$ cat config.mk
export PLATFORM = asap7
export DESIGN_NAME = seq_det_stream_ctrl
export DESIGN_NICKNAME = d
export VERILOG_FILES = /design/src/rtl/seq_det_pkg.sv /design/src/rtl/piso_shreg.sv /design/src/rtl/seq_det_stream_ctrl.sv
export SDC_FILE = /design/constraint.sdc
export NUM_CORES = 1
export LEC_CHECK = 0
export ABC_AREA = 1
export BUFFER_PORTS_ARGS = -buffer_cell BUFx2_ASAP7_75t_R
export CAP_MARGIN = 20
export CORE_UTILIZATION = 50
export CORNER = BC
export CTS_BUF_LIST = BUFx8_ASAP7_75t_R
export DETAILED_ROUTE_END_ITERATION = 6
export PLACE_DENSITY_LB_ADDON = 0.12
export SYNTH_ARGS = -nofsm -noshare
export SYNTH_HDL_FRONTEND = slang
export SYNTH_SLANG_ARGS = --single-unit
$ cat constraint.sdc
# times in ps, capacitances in fF
create_clock -name clk -period 210 [get_ports clk]
set_clock_uncertainty 15 [all_clocks]
set_input_delay 31.5 -clock clk [delete_from_list [all_inputs] [get_ports clk]]
set_output_delay 31.5 -clock clk [all_outputs]
set_load 2 [all_outputs]
$ cat src/rtl/seq_det_pkg.sv
// Shared definitions for the sequence-detector sequencer and detector benches.
package seq_det_pkg;

   typedef enum logic [1:0] {
      ST_IDLE  = 2'd0,
      ST_CLEAR = 2'd1,
      ST_SHIFT = 2'd2,
      ST_DRAIN = 2'd3
   } state_t;

   localparam int DEF_WIDTH = 16;
   localparam int DEF_LEN_W = 5;
   localparam int DEF_CNT_W = 5;

endpackage

$ cat src/rtl/piso_shreg.sv
// Parallel-load, shift-left-on-enable register presenting its MSB as the serial bit.
module piso_shreg #(
   parameter int WIDTH = 16
) (
   input  logic             clk,
   input  logic             rest,
   input  logic             load,
   input  logic [WIDTH-1:0] din,
   input  logic             shift,
   output logic             msb
);

   logic [WIDTH-1:0] sh_reg;

   // Load has priority so a new run always starts from a fresh word.
   always_ff @(posedge clk or negedge rest) begin
      if (!rest) begin
         sh_reg <= '0;
      end else if (load) begin
         sh_reg <= din;
      end else if (shift) begin
         sh_reg <= {sh_reg[WIDTH-2:0], 1'b0};
      end
   end

   assign msb = sh_reg[WIDTH-1];

endmodule

$ cat src/rtl/seq_det_stream_ctrl.sv
// Feeds a test word MSB-first into a serial sequence detector on each tick,
// counting the detector's z pulses and flagging completion.
module seq_det_stream_ctrl
   import seq_det_pkg::*;
#(
   parameter int WIDTH = DEF_WIDTH,
   parameter int LEN_W = DEF_LEN_W,
   parameter int CNT_W = DEF_CNT_W
) (
   input  logic             clk,
   input  logic             rest,
   input  logic             tick,
   input  logic             start,
   input  logic [WIDTH-1:0] data_in,
   input  logic [LEN_W-1:0] len,
   input  logic             z_in,
   output logic             w_out,
   output logic             det_rst_n,
   output logic             busy,
   output logic             done,
   output logic [CNT_W-1:0] det_count
);

   localparam logic [LEN_W:0] WIDTH_L = (LEN_W+1)'(WIDTH);

   state_t           state_reg, state_next;
   logic [LEN_W-1:0] remaining_reg;
   logic             first_reg;
   logic [CNT_W-1:0] det_count_reg;
   logic             done_reg;
   logic             len_ok;
   logic             accept;
   logic             sh_msb;
   logic [CNT_W-1:0] count_inc;

   assign len_ok = (len != '0) && ({1'b0, len} <= WIDTH_L);
   assign accept = (state_reg == ST_IDLE) && start && len_ok;

   // Saturating add of the detector's z for the bit that just completed.
   assign count_inc = (z_in && (det_count_reg != {CNT_W{1'b1}})) ?
                      det_count_reg + CNT_W'(1) : det_count_reg;

   piso_shreg #(.WIDTH(WIDTH)) u_shreg (
      .clk   (clk),
      .rest  (rest),
      .load  (accept),
      .din   (data_in),
      .shift ((state_reg == ST_SHIFT) && tick),
      .msb   (sh_msb)
   );

   always_ff @(posedge clk or negedge rest) begin
      if (!rest) begin
         state_reg <= ST_IDLE;
      end else begin
         state_reg <= state_next;
      end
   end

   always_comb begin
      state_next = state_reg;
      case (state_reg)
         ST_IDLE:  if (accept) state_next = ST_CLEAR;
         ST_CLEAR: if (tick) state_next = ST_SHIFT;
         ST_SHIFT: if (tick && (remaining_reg == LEN_W'(1))) state_next = ST_DRAIN;
         ST_DRAIN: if (tick) state_next = ST_IDLE;
         default:  state_next = ST_IDLE;
      endcase
   end

   // The first SHIFT tick skips counting: z then still reflects the reset detector.
   always_ff @(posedge clk or negedge rest) begin
      if (!rest) begin
         remaining_reg <= '0;
         first_reg     <= 1'b0;
         det_count_reg <= '0;
         done_reg      <= 1'b0;
      end else begin
         case (state_reg)
            ST_IDLE: begin
               if (start) begin
                  det_count_reg <= '0;
                  done_reg      <= !len_ok;
                  if (len_ok) begin
                     remaining_reg <= len;
                     first_reg     <= 1'b1;
                  end
               end
            end
            ST_SHIFT: begin
               if (tick) begin
                  first_reg     <= 1'b0;
                  remaining_reg <= remaining_reg - LEN_W'(1);
                  if (!first_reg) det_count_reg <= count_inc;
               end
            end
            ST_DRAIN: begin
               if (tick) begin
                  det_count_reg <= count_inc;
                  done_reg      <= 1'b1;
               end
            end
            default: ;
         endcase
      end
   end

   always_comb begin
      busy      = (state_reg != ST_IDLE);
      w_out     = (state_reg == ST_SHIFT) ? sh_msb : 1'b0;
      det_rst_n = rest && (state_reg != ST_CLEAR);
      done      = done_reg;
      det_count = det_count_reg;
   end

endmodule

# Yosys cells after proc, flatten, opt, wreduce, memory -nomap -nowiden
# Cells that the tools add are included.
[word_totals]
ff_bits = 30
latchBits = 0
ramBits = 0
mem_bits_ro = 0
out_inout_bits = 9
elab_cells = 67
memories = 0
[classes]
add_sub_neg = 2
n_mul = 0
div = 0
magnitude_cmp = 1
eq_ne = 14
n_shift = 0
n_mux = 25
n_bitwise = 0
reduce_logical = 19
[ops]
columns = ["operator", "n"]
rows = [
  ["5-bit two-way mux", 8],
  ["16-bit two-way mux", 2],
  ["5-bit one-hot mux with 3 select lines", 1],
  ["2-bit != test (second input constant)", 7],
  ["5-bit one-hot mux with 2 select lines", 1],
  ["2-bit two-way mux", 4],
  ["2-bit one-hot mux with 4 select lines", 1],
  ["4-bit AND reduction", 2],
  ["2-bit nonzero test", 4],
  ["1-bit logical AND", 7],
  ["1-bit two-way mux", 6],
  ["5-bit by 1-bit adder with 5-bit output (second input constant)", 1],
  ["5-bit by 1-bit equality test with 1-bit output (second input constant)", 1],
  ["5-bit <= comparator (second input constant)", 1],
  ["5-bit != test (second input constant)", 1],
  ["5-bit AND reduction", 1],
  ["5-bit nonzero test", 1],
  ["5-bit by 1-bit subtractor with 5-bit output (second input constant)", 1],
  ["2-bit equality test (second input constant)", 2],
  ["2-bit by 1-bit != test with 1-bit output (second input constant)", 2],
  ["1-bit one-hot mux with 2 select lines", 2],
  ["3-bit AND reduction", 1],
  ["3-bit nonzero test", 1],
  ["2-bit by 1-bit equality test with 1-bit output (second input constant)", 1],
  ["other kinds (2)", 2],
]

# Depth between registers and ports, before layout
# Gate-level depths: netlist of the first run.
[logic_depth]
depth_word = 6
mapped_depth = 9

# Cells and area by module
# Synthesis of the first run repeated with hierarchy kept, for this count alone.
[hier_totals]
hier_cells = 260
area_unflattened_um2 = 33.549
[modules_own_cells]
columns = ["mod", "n_inst", "cells_each", "area_per_inst_um2"]
rows = [
  ["seq_det_stream_ctrl", 1, 145, 18.152],
  ["piso_shreg", 1, 115, 15.396],
]

# Worst setup path before layout of the first run
# OpenSTA, ideal clock, no wires.
[synth_path]
path_type = "register -> register"
start = "register state_reg[1]"
end = "register remaining_reg[0]"
arrival_ps = 169.5
required_ps = 179.7
setup_slack_ps = 10.2
path_stages_with_launch = 9
period_less_slack_ps = 199.8
path_cell_list = "DFFASRHQNx1 -> BUFx6f -> INVx6 -> NAND2x2 -> NOR2x2 -> AOI21x1 -> BUFx3 -> NAND2x1 -> OAI21x1"
[synth_via]
elab_chain_len = 3
[synth_rtl]
columns = ["item", "line_no", "text"]
rows = [
  ["start: declaration", "seq_det_stream_ctrl.sv:26", "state_t state_reg, state_next;"],
  ["start signal: assignment", "seq_det_stream_ctrl.sv:56", "state_reg <= state_next;"],
  ["2-bit equality test or 2-bit zero test (tied branches)", "seq_det_stream_ctrl.sv:79", "case (state_reg)"],
  ["2-bit != test (no line) or 2-bit nonzero test (tied branches)", "-", ""],
  ["4-bit AND reduction (no line)", "-", ""],
  ["end signal: assignment", "seq_det_stream_ctrl.sv:85", "remaining_reg <= len;"],
  ["end signal: assignment", "seq_det_stream_ctrl.sv:93", "remaining_reg <= remaining_reg - LEN_W'(1);"],
  ["end: declaration", "seq_det_stream_ctrl.sv:27", "logic [LEN_W-1:0] remaining_reg;"],
]
# Parallel ways exist; a longest one is shown, timed or not.
# A chain may end at the register's enable or synchronous reset.

# Worst setup path after layout of the first run
[layout_path]
start = "register state_reg[1]"
end = "register remaining_reg[1]"
# Same word-level chain as after synthesis.

==> impl_metrics.csv, run 1 <==
group,metric,value,unit
status,run_status,"finished clean",
global_route,grt_pass1_wl,894,um
global_route,grt_overflow,0,
timing,worstMarginPinSlew,70.07,ps
worst_setup_path,cp-end-kind,"register",
power_and_ir_drop,power,1.491,mW
logic_synthesis,synth_top_area_frac,0.3883,
drt,wl_per_cell,1.496,um
layout,largest_register_ff_count,16,
placed_design,hpwlAfterDp,412.2,um
worst_setup_path,r2r_slack,10,ps
global_route,grt_max_degree,31,
layout,synthToLayoutAreaGrowth,26.98,%
power_and_ir_drop,power_density,40100,nW/um^2
floorplan,initial_core_util,0.5089,
worst_setup_path,crit_family,"buffers and inverters",
drt,drt_first_pass_iters,2,
logic_synthesis,synth_fa_ha_area_frac,0,
logic_synthesis,yosysWarnings,1,
worst_setup_path,cp_num_buf_inv,3,
logic_synthesis,synth_top_area_cell,"DFFASRHQNx1",
clock_network,cts_buffers,5,
logic_synthesis,synth_comb_area_leader,"simple AND/OR/NAND/NOR gates",
floorplan,die_h,9.653,um
run,drv_cap,0,
layout,diodes,0,
logic_synthesis,ys_top_cells_by_area,"DFFASRHQNx1 39%, OAI21x1 11%, NOR2x1 11%",
floorplan,die_x,9.653,um
worst_setup_path,required,218,ps
layout,layout-drive-gt1-share,0.3023,
floorplan,dieArea,93.18,sq um
logic_synthesis,synthCells,210,
worst_setup_path,critical-path-max-stage-delay,45,ps
drt,wirelength,534,um
logic_synthesis,synth_cell_type_count,25,
timing,rsz0062_at_grt,"no",
worst_setup_path,path_cells,"BUFx6f -> INVx6 -> NAND2x2 -> NOR2x2 -> AOI21x1 -> BUFx3 -> NAND2x1 -> OAI21x1",
logic_synthesis,yosys.area_share.simple,0.2708,
floorplan,core,57.56,sq um
logic_synthesis,yosysSeqAreaShare,0.3883,
floorplan,ios,35,
placed_design,place.gp.congestion,0.5504,
worst_setup_path,worst_setup_path_start_kind,"register",
timing,timing.final.crit_share,0.9540,
drt,drt-initial-drc-count,21,
layout,finalNonFillerCells,357,
clock_network,htree_levels,2,
clock_network,tritoncts,"done",
placed_design,pre_cts_ws,13.70,ps
timing,hold_viol_final,0,
timing,hold_slack,5.173,ps
hold_path,hold_path.class,"input port to register",
logic_synthesis,synth-xor-area-share,0.01643,
timing,fmax,4991,MHz
logic_synthesis,synth_seq_cells,30,
global_route,grt_pass1_vias,2011,
worst_setup_path,path_max_fanout,7,
power_and_ir_drop,power.leakage,17.86,nW
logic_synthesis,synth_compound_area_frac,0.2573,
layout,n_fill_cell,337,
worst_setup_path,critical_path.slowest_cell,"DFFASRHQNx1",
logic_synthesis,syn_area,29.29,sq um
drt,drcViolationCount,0,
worst_setup_path,cp.arrival,208,ps
clock_network,cts.clk_slew.worst_paths,10,ps
timing,setup_ws,9.653,ps
global_route,track_usage,0.07771,
layout,fin_nets,327,
floorplan,rows,28,
timing,slew_headroom,0.7810,
placed_design,dp.cells,333,
drt,routed_via_density,5.849,
clock_network,cts_root_buffer,"BUFx8",
timing,finalSetupTns,0,ps
worst_setup_path,critPathKind,"register to register",
clock_network,clock-sinks,30,
clock_network,cts_buffer_depth,2,
power_and_ir_drop,vdd_ir_drop_max,8.455,mV
drt,num_vias,2088,
logic_synthesis,avgSynthCellArea,0.1395,sq um
clock_network,clock_latency,36,ps
timing,drv_slew,0,
timing,setup_violations,0,
timing,post-route-min-period,200.3,ps
placed_design,port_buffers,34,
drt,ant_nets,0,
==> cells in the mapped netlist <==
master and instances:
NOR2x1 37, DFFASRHQNx1 30, OAI21x1 28, AOI21x1 26
NAND2x1 23, INVx1 19, NAND3x1 6, OA21x2 6
AO21x1 4, NOR3x1 4, AND2x2 3, INVx2 3
NOR2x2 3, XOR2x2 3, BUFx3 2, BUFx6f 2
INVx3 2, NAND2x2 2, AND3x1 1, AO22x1 1
AOI22x1 1, BUFx2 1, BUFx4f 1, INVx6 1
TIEHIx1 1
==> per-layer routing <==
metal  routed length (um)  GRT usage  part of all wire  up-vias
M7                      0          0                 0        -
M4                     37    0.02721             0.069       21
M3                    265     0.1596              0.50       90
M6                      0          0                 0        0
M5                     20    0.02602             0.037        0
M1                      -          -                 -      827
M2                    210     0.1658              0.39     1150
==> worst reg2reg max path, stage delays in order, from the launching register on <==
cell,delay [ps]
DFFASRHQNx1,45
BUFx6f,20
INVx6,9
NAND2x2,17
NOR2x2,17
AOI21x1,23
BUFx3,24
NAND2x1,11
OAI21x1,7
==> area by class of cell <==
class,instances,area (sq um),share of cell area
Tie cell,30,1.312,0.03528
Tap cell,56,1.633,0.04390
Inverter,25,1.283,0.03450
Multi-Input combinational cell,148,15.95,0.4289
Clock buffer,5,0.8748,0.02352
Timing Repair Buffer,61,4.651,0.1250
Sequential cell,30,11.37,0.3058
Clock inverter,2,0.1166,0.003136
==> cell families (layout without fill, tap and decap cells) <==
| logic type | count (synthesis) | count (layout) |
|---|---|---|
| AND/OR/NAND/NOR | 79 | 79 |
| AO/OA/AOI/OAI | 66 | 66 |
| buffers and inverters | 31 | 93 |
| flip-flops | 30 | 30 |
| XOR/XNOR | 3 | 3 |
| other | 1 | 30 |
==> where the power goes <==
group	internal [mW]	leakage [nW]	switching [mW]
clock	0.111	0.826	0.0798
sequential	0.368	3.44	0.0967
combinational	0.329	13.6	0.507
total	0.808	17.9	0.684
==> path summary, 6_finish.rpt <==
kind	startpoint	endpoint	cells past startpoint
min in group asynchronous	rest	remaining_reg[0]	2
worst min register to register	u_shreg.sh_reg[10]	u_shreg.sh_reg[10]	1
worst max register to register	state_reg[1]	remaining_reg[1]	8
worst max-delay path	state_reg[1]	remaining_reg[1]	8
worst min-delay path	data_in[12]	u_shreg.sh_reg[12]	4
max in group asynchronous	rest	u_shreg.sh_reg[4]	2
==> what timing repair did <==
action                                 in CTS  in global routing
setup endpoints to repair                   1                 25
hold buffers                               17                  0
pin swaps                                   0                  1
resized for setup                           0                  1
setup buffers                               0                  1
endpoints found under the hold margin      17                  0
==> cells in the final DEF, fill, tap and decap left out, types with 2 or more instances in the layout <==
| cell | netlist | routed |
|---|---|---|
| AND2x2 | 3 | 3 |
| NAND2x1 | 23 | 23 |
| AOI21x1 | 26 | 26 |
| NOR2x2 | 3 | 3 |
| INVx1 | 19 | 19 |
| NOR3x1 | 4 | 4 |
| TIEHIx1 | 1 | 30 |
| BUFx3 | 2 | 9 |
| AO21x1 | 4 | 4 |
| OAI21x1 | 28 | 28 |
| NOR2x1 | 37 | 37 |
| BUFx2 | 1 | 51 |
| DFFASRHQNx1 | 30 | 30 |
| XOR2x2 | 3 | 3 |
| NAND3x1 | 6 | 6 |
| INVx2 | 3 | 5 |
| OA21x2 | 6 | 6 |
| NAND2x2 | 2 | 2 |
| BUFx8 | 0 | 5 |
==> stage by stage <==
stage,instance area (sq um),utilization
after floorplan,30.56,-
after CTS,37.09,0.6444
final,37.19,0.6462
after global routing,37.19,0.6462
after global placement,34.95,0.6071
after detailed placement,34.95,0.6071
(Power assumes the default switching activity.)
==> inputs of run 2 (changes only) <==
Settings changed: ABC_AREA 1 to default, HOLD_SLACK_MARGIN from default to 10.0.
Clock period 210 ps to 235 ps, I/O delays scaled along.
==> run 2 against run 1 <==
Effect of this change: design area shrank 8.0%; flip-flop and latch count is the same; first-iteration DRC count grew 110%; global-route usage grew 0.38 points; largest cell class unchanged; die area shrank 5.0%; cell count shrank 9.0%; synthesized cell count shrank 6.7%; clock-buffer cell count grew 1; sequential power shrank 19%; core utilization shrank 0.73 points.
==> impl_metrics.csv, run 2 <==
group,metric,value,unit
timing,finalSetupTns,0,ps
global_route,grt_max_degree,31,
worst_setup_path,path_cells,"INVx2 -> BUFx3 -> AND3x1 -> BUFx2",
clock_network,cts.clk_slew.worst_paths,11,ps
status,run_status,"finished clean",
logic_synthesis,synth_cell_type_count,35,
floorplan,dieArea,88.57,sq um
floorplan,core,53.54,sq um
drt,drt-initial-drc-count,44,
floorplan,rows,27,
layout,fin_nets,296,
logic_synthesis,async_flop_share,1.000,
clock_network,cts_buffers,5,
power_and_ir_drop,power,1.171,mW
clock_network,clock-sinks,30,
hold_path,hold_path.class,"input port to register",
logic_synthesis,yosysSeqAreaShare,0.4140,
worst_setup_path,required,185,ps
clock_network,cts_buffer_depth,2,
worst_setup_path,cp_num_buf_inv,3,
logic_synthesis,synth_top_area_cell,"DFFASRHQNx1",
logic_synthesis,syn_area,27.47,sq um
power_and_ir_drop,vdd_ir_drop_max,6.766,mV
timing,hold_viol_final,0,
placed_design,port_buffers,34,
timing,slew_headroom,0.7309,
logic_synthesis,synthCells,196,
logic_synthesis,ys_top_cells_by_area,"DFFASRHQNx1 41%, AO21x1 5.4%, INVx1 4.9%",
logic_synthesis,avgSynthCellArea,0.1401,sq um
timing,rsz0062_at_grt,"no",
drt,dr_wl_m4,47,um
floorplan,ios,35,
timing,drv_slew,0,
timing,fmax,4541,MHz
logic_synthesis,synth_top_area_frac,0.4140,
global_route,grt_overflow,0,
drt,highest_layer,"M5",
layout,synthToLayoutAreaGrowth,24.52,%
placed_design,hpwlAfterDp,405.2,um
global_route,grt_pass1_vias,2061,
drt,m3_length,283,um
worst_setup_path,path_max_fanout,12,
placed_design,dp.cells,308,
floorplan,initial_core_util,0.5131,
drt,drt_first_pass_iters,4,
drt,wirelength,560,um
placed_design,place.gp.congestion,0.5889,
logic_synthesis,synth_most_common_cell,"INVx1",
timing,post-route-min-period,220.2,ps
worst_setup_path,critPathKind,"register to output port",
logic_synthesis,yosysWarnings,1,
logic_synthesis,synth_seq_cells,30,
drt,routed_via_density,6.646,
clock_network,clock_latency,35,ps
logic_synthesis,synthTopCellsByCount,"31 x INVx1, 30 x DFFASRHQNx1, 17 x AO21x1",
layout,most-common-layout-cells,"42 x BUFx2, 32 x INVx1, 30 x DFFASRHQNx1, 30 x TIEHIx1, 17 x AO21x1",
placed_design,pre_cts_ws,33.60,ps
layout,diodes,0,
worst_setup_path,cp-end-kind,"output port",
run,drv_cap,0,
worst_setup_path,critical-path-max-stage-delay,48,ps
layout,final_cell_area,34.20,sq um
timing,setup_ws,14.79,ps
worst_setup_path,worst_setup_path_start_kind,"register",
logic_synthesis,ys.flop_type,"DFFASRHQNx1",
drt,wl_m2,209,um
layout,final_common_cell,"BUFx2",
layout,largest_register_ff_count,16,
worst_setup_path,crit_family,"buffers and inverters",
timing,setup_violations,0,
drt,drcViolationCount,0,
worst_setup_path,r2r_slack,26,ps
timing,timing.final.crit_share,0.9371,
clock_network,cts_root_buffer,"BUFx8",
floorplan,die_x,9.411,um
clock_network,htree_levels,2,
floorplan,die_h,9.411,um
placed_design,place_area,32.38,sq um
layout,layout-drive-gt1-share,0.3284,
power_and_ir_drop,power_density,34230,nW/um^2
global_route,grt_pass1_wl,922,um
worst_setup_path,cp.arrival,170,ps
clock_network,tritoncts,"done",
drt,num_vias,2160,
global_route,track_usage,0.08153,
timing,worstMarginPinSlew,86.11,ps
drt,wl_per_cell,1.723,um
layout,finalNonFillerCells,325,
drt,ant_nets,0,
worst_setup_path,critical_path.slowest_cell,"DFFASRHQNx1",
power_and_ir_drop,power.leakage,15.35,nW
run 2: layout make-up:
type                    instances  area (sq um)
clock buffers                   6         1.050
clock inverters                 2        0.1021
fillers                       306         19.33
inverters                      33         1.473
multi-input cells             117         13.30
flip-flops and latches         30         11.37
well taps                      54         1.575
tie cells                      30         1.312
repair buffers                 53         4.024
run 2: cell families (layout without fill, tap and decap cells):
logic type	count (synthesis)	in the layout	share of synthesized area
AO/OA/AOI/OAI	67	67	0.3010
XOR/XNOR	3	3	0.01805
buffers and inverters	48	94	0.1003
flip-flops	30	30	0.4140
other	1	30	0.001592
AND/OR/NAND/NOR	47	47	0.1651
run 2: path summary, 6_finish.rpt:
path,startpoint,end,cells after the start
hold / removal,data_in[11],u_shreg.sh_reg[11],3
setup / recovery,state_reg[1],w_out,4
max in group asynchronous,rest,det_count[1],3
min in group asynchronous,rest,det_count[0],3
setup reg to reg,state_reg[1],det_count[0],6
hold reg to reg,det_count[4],det_count[4],1
run 2: timing repair:
action | 4_1_cts | 5_1_grt
setup endpoints to repair | 0 | 1
hold endpoints to repair | 36 | 0
setup buffers | 0 | 1
hold buffers | 8 | 0
gates resized for setup | 0 | 0
run 2: metrics by stage:
step,hold slack [ps],utilization
after floorplan,3.347,-
after global placement,27.22,0.6048
after detailed placement,27.13,0.6048
after CTS,10.00,0.6373
after global routing,10.34,0.6389
final,10.20,0.6389
run 2: worst min-delay path, stage by stage:
cell    delay (ps)
BUFx2           10
BUFx2           12
AO21x1          14
run 2: per-layer routing:
metal / up-vias / global-route usage
M7: - / 0
M6: 0 / 0
M5: 0 / 0.02580
M4: 25 / 0.02934
M3: 118 / 0.1621
M2: 1198 / 0.1804
M1: 819 / -
run 2: power breakdown:
group,switching [mW],internal [mW],leakage (nW)
clock network,0.0729,0.117,0.962
logic,0.324,0.282,11.0
registers,0.0683,0.307,3.39
==> inputs of run 3 (changes only) <==
Clock period 235 ps to 245 ps, I/O delays scaled along.
==> run 3 against run 2 <==
Effect of this change: critical path depth decreased by 1; design area is 0.51% lower; die area is the same; hold slack improved by 1.2 ps; setup slack gained 18 ps; largest cell class unchanged.
==> impl_metrics.csv, run 3 (synthesized netlist as in run 2, its figures left out) <==
group,metric,value,unit
placed_design,place.gp.congestion,0.6062,
layout,largest_register_ff_count,16,
layout,n_fill_cell,310,
timing,finalSetupTns,0,ps
timing,timing.final.crit_share,0.8644,
clock_network,post-cts-setup-buffer-count,0,
hold_path,hold_path.class,"input port to register",
timing,worstMarginPinSlew,73.38,ps
timing,setup_ws,33.23,ps
power_and_ir_drop,internal_power,670.4,uW
run,drv_cap,0,
power_and_ir_drop,power.leakage,15.20,nW
placed_design,hpwlAfterDp,388,um
placed_design,dp.cells,307,
worst_setup_path,required,193,ps
worst_setup_path,critPathKind,"register to output port",
drt,highest_layer,"M5",
floorplan,die_h,9.411,um
floorplan,core,53.54,sq um
power_and_ir_drop,seq_power_share,0.331,
hold_path,hold_depth,3,
drt,wl_per_cell,1.697,um
timing,setup_violations,0,
floorplan,dieArea,88.57,sq um
drt,m3_length,269,um
timing,slew_headroom,0.7707,
layout,layout-drive-gt1-share,0.3234,
hold_path,hp-start,"data_in[0]",
worst_setup_path,cp-end-kind,"output port",
clock_network,clock-sinks,30,
drt,drt-initial-drc-count,34,
global_route,grt_pass1_vias,2018,
layout,seq_area,11.37,sq um
hold_path,holdPathEnd,"u_shreg.sh_reg[0]",
layout,finalNonFillerCells,323,
clock_network,tritoncts,"done",
placed_design,pre_cts_ws,39.26,ps
drt,num_vias,2128,
layout,fin_util,0.6356,
clock_network,cts_root_buffer,"BUFx8",
timing,rsz0062_at_grt,"no",
floorplan,ios,35,
worst_setup_path,r2r-start,"state_reg[1]",
floorplan,die_x,9.411,um
worst_setup_path,worstRegToRegCells,4,
worst_setup_path,cp.arrival,160,ps
drt,wirelength,548,um
timing,post-route-min-period,211.8,ps
worst_setup_path,r2r_slack,37,ps
clock_network,cts_resized,0,
layout,most-common-layout-cells,"42 x BUFx2, 32 x INVx1, 30 x DFFASRHQNx1, 30 x TIEHIx1, 17 x AO21x1",
floorplan,initial_core_util,0.5131,
worst_setup_path,path_max_fanout,19,
status,run_status,"finished clean",
timing,hold_viol_final,0,
worst_setup_path,worst_setup_path_start_kind,"register",
drt,drt_first_pass_iters,4,
global_route,grt_max_degree,31,
power_and_ir_drop,clock_power_share,0.161,
floorplan,rows,27,
clock_network,htree_levels,2,
drt,routed_via_density,6.588,
power_and_ir_drop,p_comb_frac,0.508,
clock_network,cts_buffer_depth,2,
layout,synthToLayoutAreaGrowth,23.88,%
clock_network,clock_latency,35,ps
power_and_ir_drop,p_switching,442.2,uW
placed_design,port_buffers,34,
timing,hold_slack,11.43,ps
worst_setup_path,timing.rr.end,"remaining_reg[4]",
drt,drcViolationCount,0,
worst_setup_path,critPathLaunch,"state_reg[1]",
power_and_ir_drop,switching_share,0.3974,
drt,ant_nets,0,
clock_network,cts_buffers,5,
layout,final_common_cell,"BUFx2",
layout,multiInputGateArea,13.30,sq um
layout,fin_nets,294,
clock_network,cts.clk_slew.worst_paths,10,ps
timing,fmax,4722,MHz
global_route,grt_overflow,0,
global_route,track_usage,0.07968,
drt,dr_wl_m4,56,um
power_and_ir_drop,power_density,32690,nW/um^2
timing,drv_slew,0,
global_route,grt_pass1_wl,895,um
layout,diodes,0,
drt,wl_m2,199,um
power_and_ir_drop,vdd_ir_drop_max,6.379,mV
==> run 3: timing repair <==
action	4_1_cts	5_1_grt
endpoints found under the hold margin	18	1
setup endpoints to repair	0	0
hold buffers	7	1
==> run 3: stage by stage <==
step                      cell area (sq um)  power [mW]
after floorplan                       28.74      0.8580
after global placement                32.29      0.9268
after detailed placement              32.29      0.9286
after CTS                             33.96       1.114
after global routing                  34.03       1.152
final                                 34.03       1.113
==> run 3: critical path, cell delays in order, from the launching register on <==
cell         delay, ps
DFFASRHQNx1         48
INVx2               33
AND3x1              24
BUFx2               16
==> run 3: how the worst max path moves through the flow <==
stage                       endpoint  slack [ps]
finish                         w_out          33
global placement    remaining_reg[4]          41
detailed placement  remaining_reg[4]          39
floorplan               det_count[3]          62
CTS                            w_out          34
global route                   w_out          28
==> run 3: routing by layer <==
metal | vias to the layer above | global-route usage
M1 | 815 | -
M2 | 1152 | 0.1757
M3 | 133 | 0.1506
M4 | 28 | 0.02888
M5 | 0 | 0.03603
M6 | 0 | 0
M7 | - | 0
==> run 3: cell type report <==
type / count / share of cell area
clock inverters: 2 / 0.002999
clock buffers: 6 / 0.03085
inverters: 33 / 0.04327
tie cells: 30 / 0.03856
multi-input cells: 117 / 0.3907
flip-flops and latches: 30 / 0.3342
well taps: 54 / 0.04627
repair buffers: 51 / 0.1131
==> run 3: power groups by stage <==
stage | logic [mW] | clock network, mW | registers (mW)
2_1_floorplan | 0.523 | 0 | 0.335
3_3_place_gp | 0.558 | 0 | 0.369
3_5_place_dp | 0.558 | 0 | 0.371
4_1_cts | 0.564 | 0.183 | 0.367
5_1_grt | 0.591 | 0.189 | 0.372
6_report | 0.565 | 0.180 | 0.368
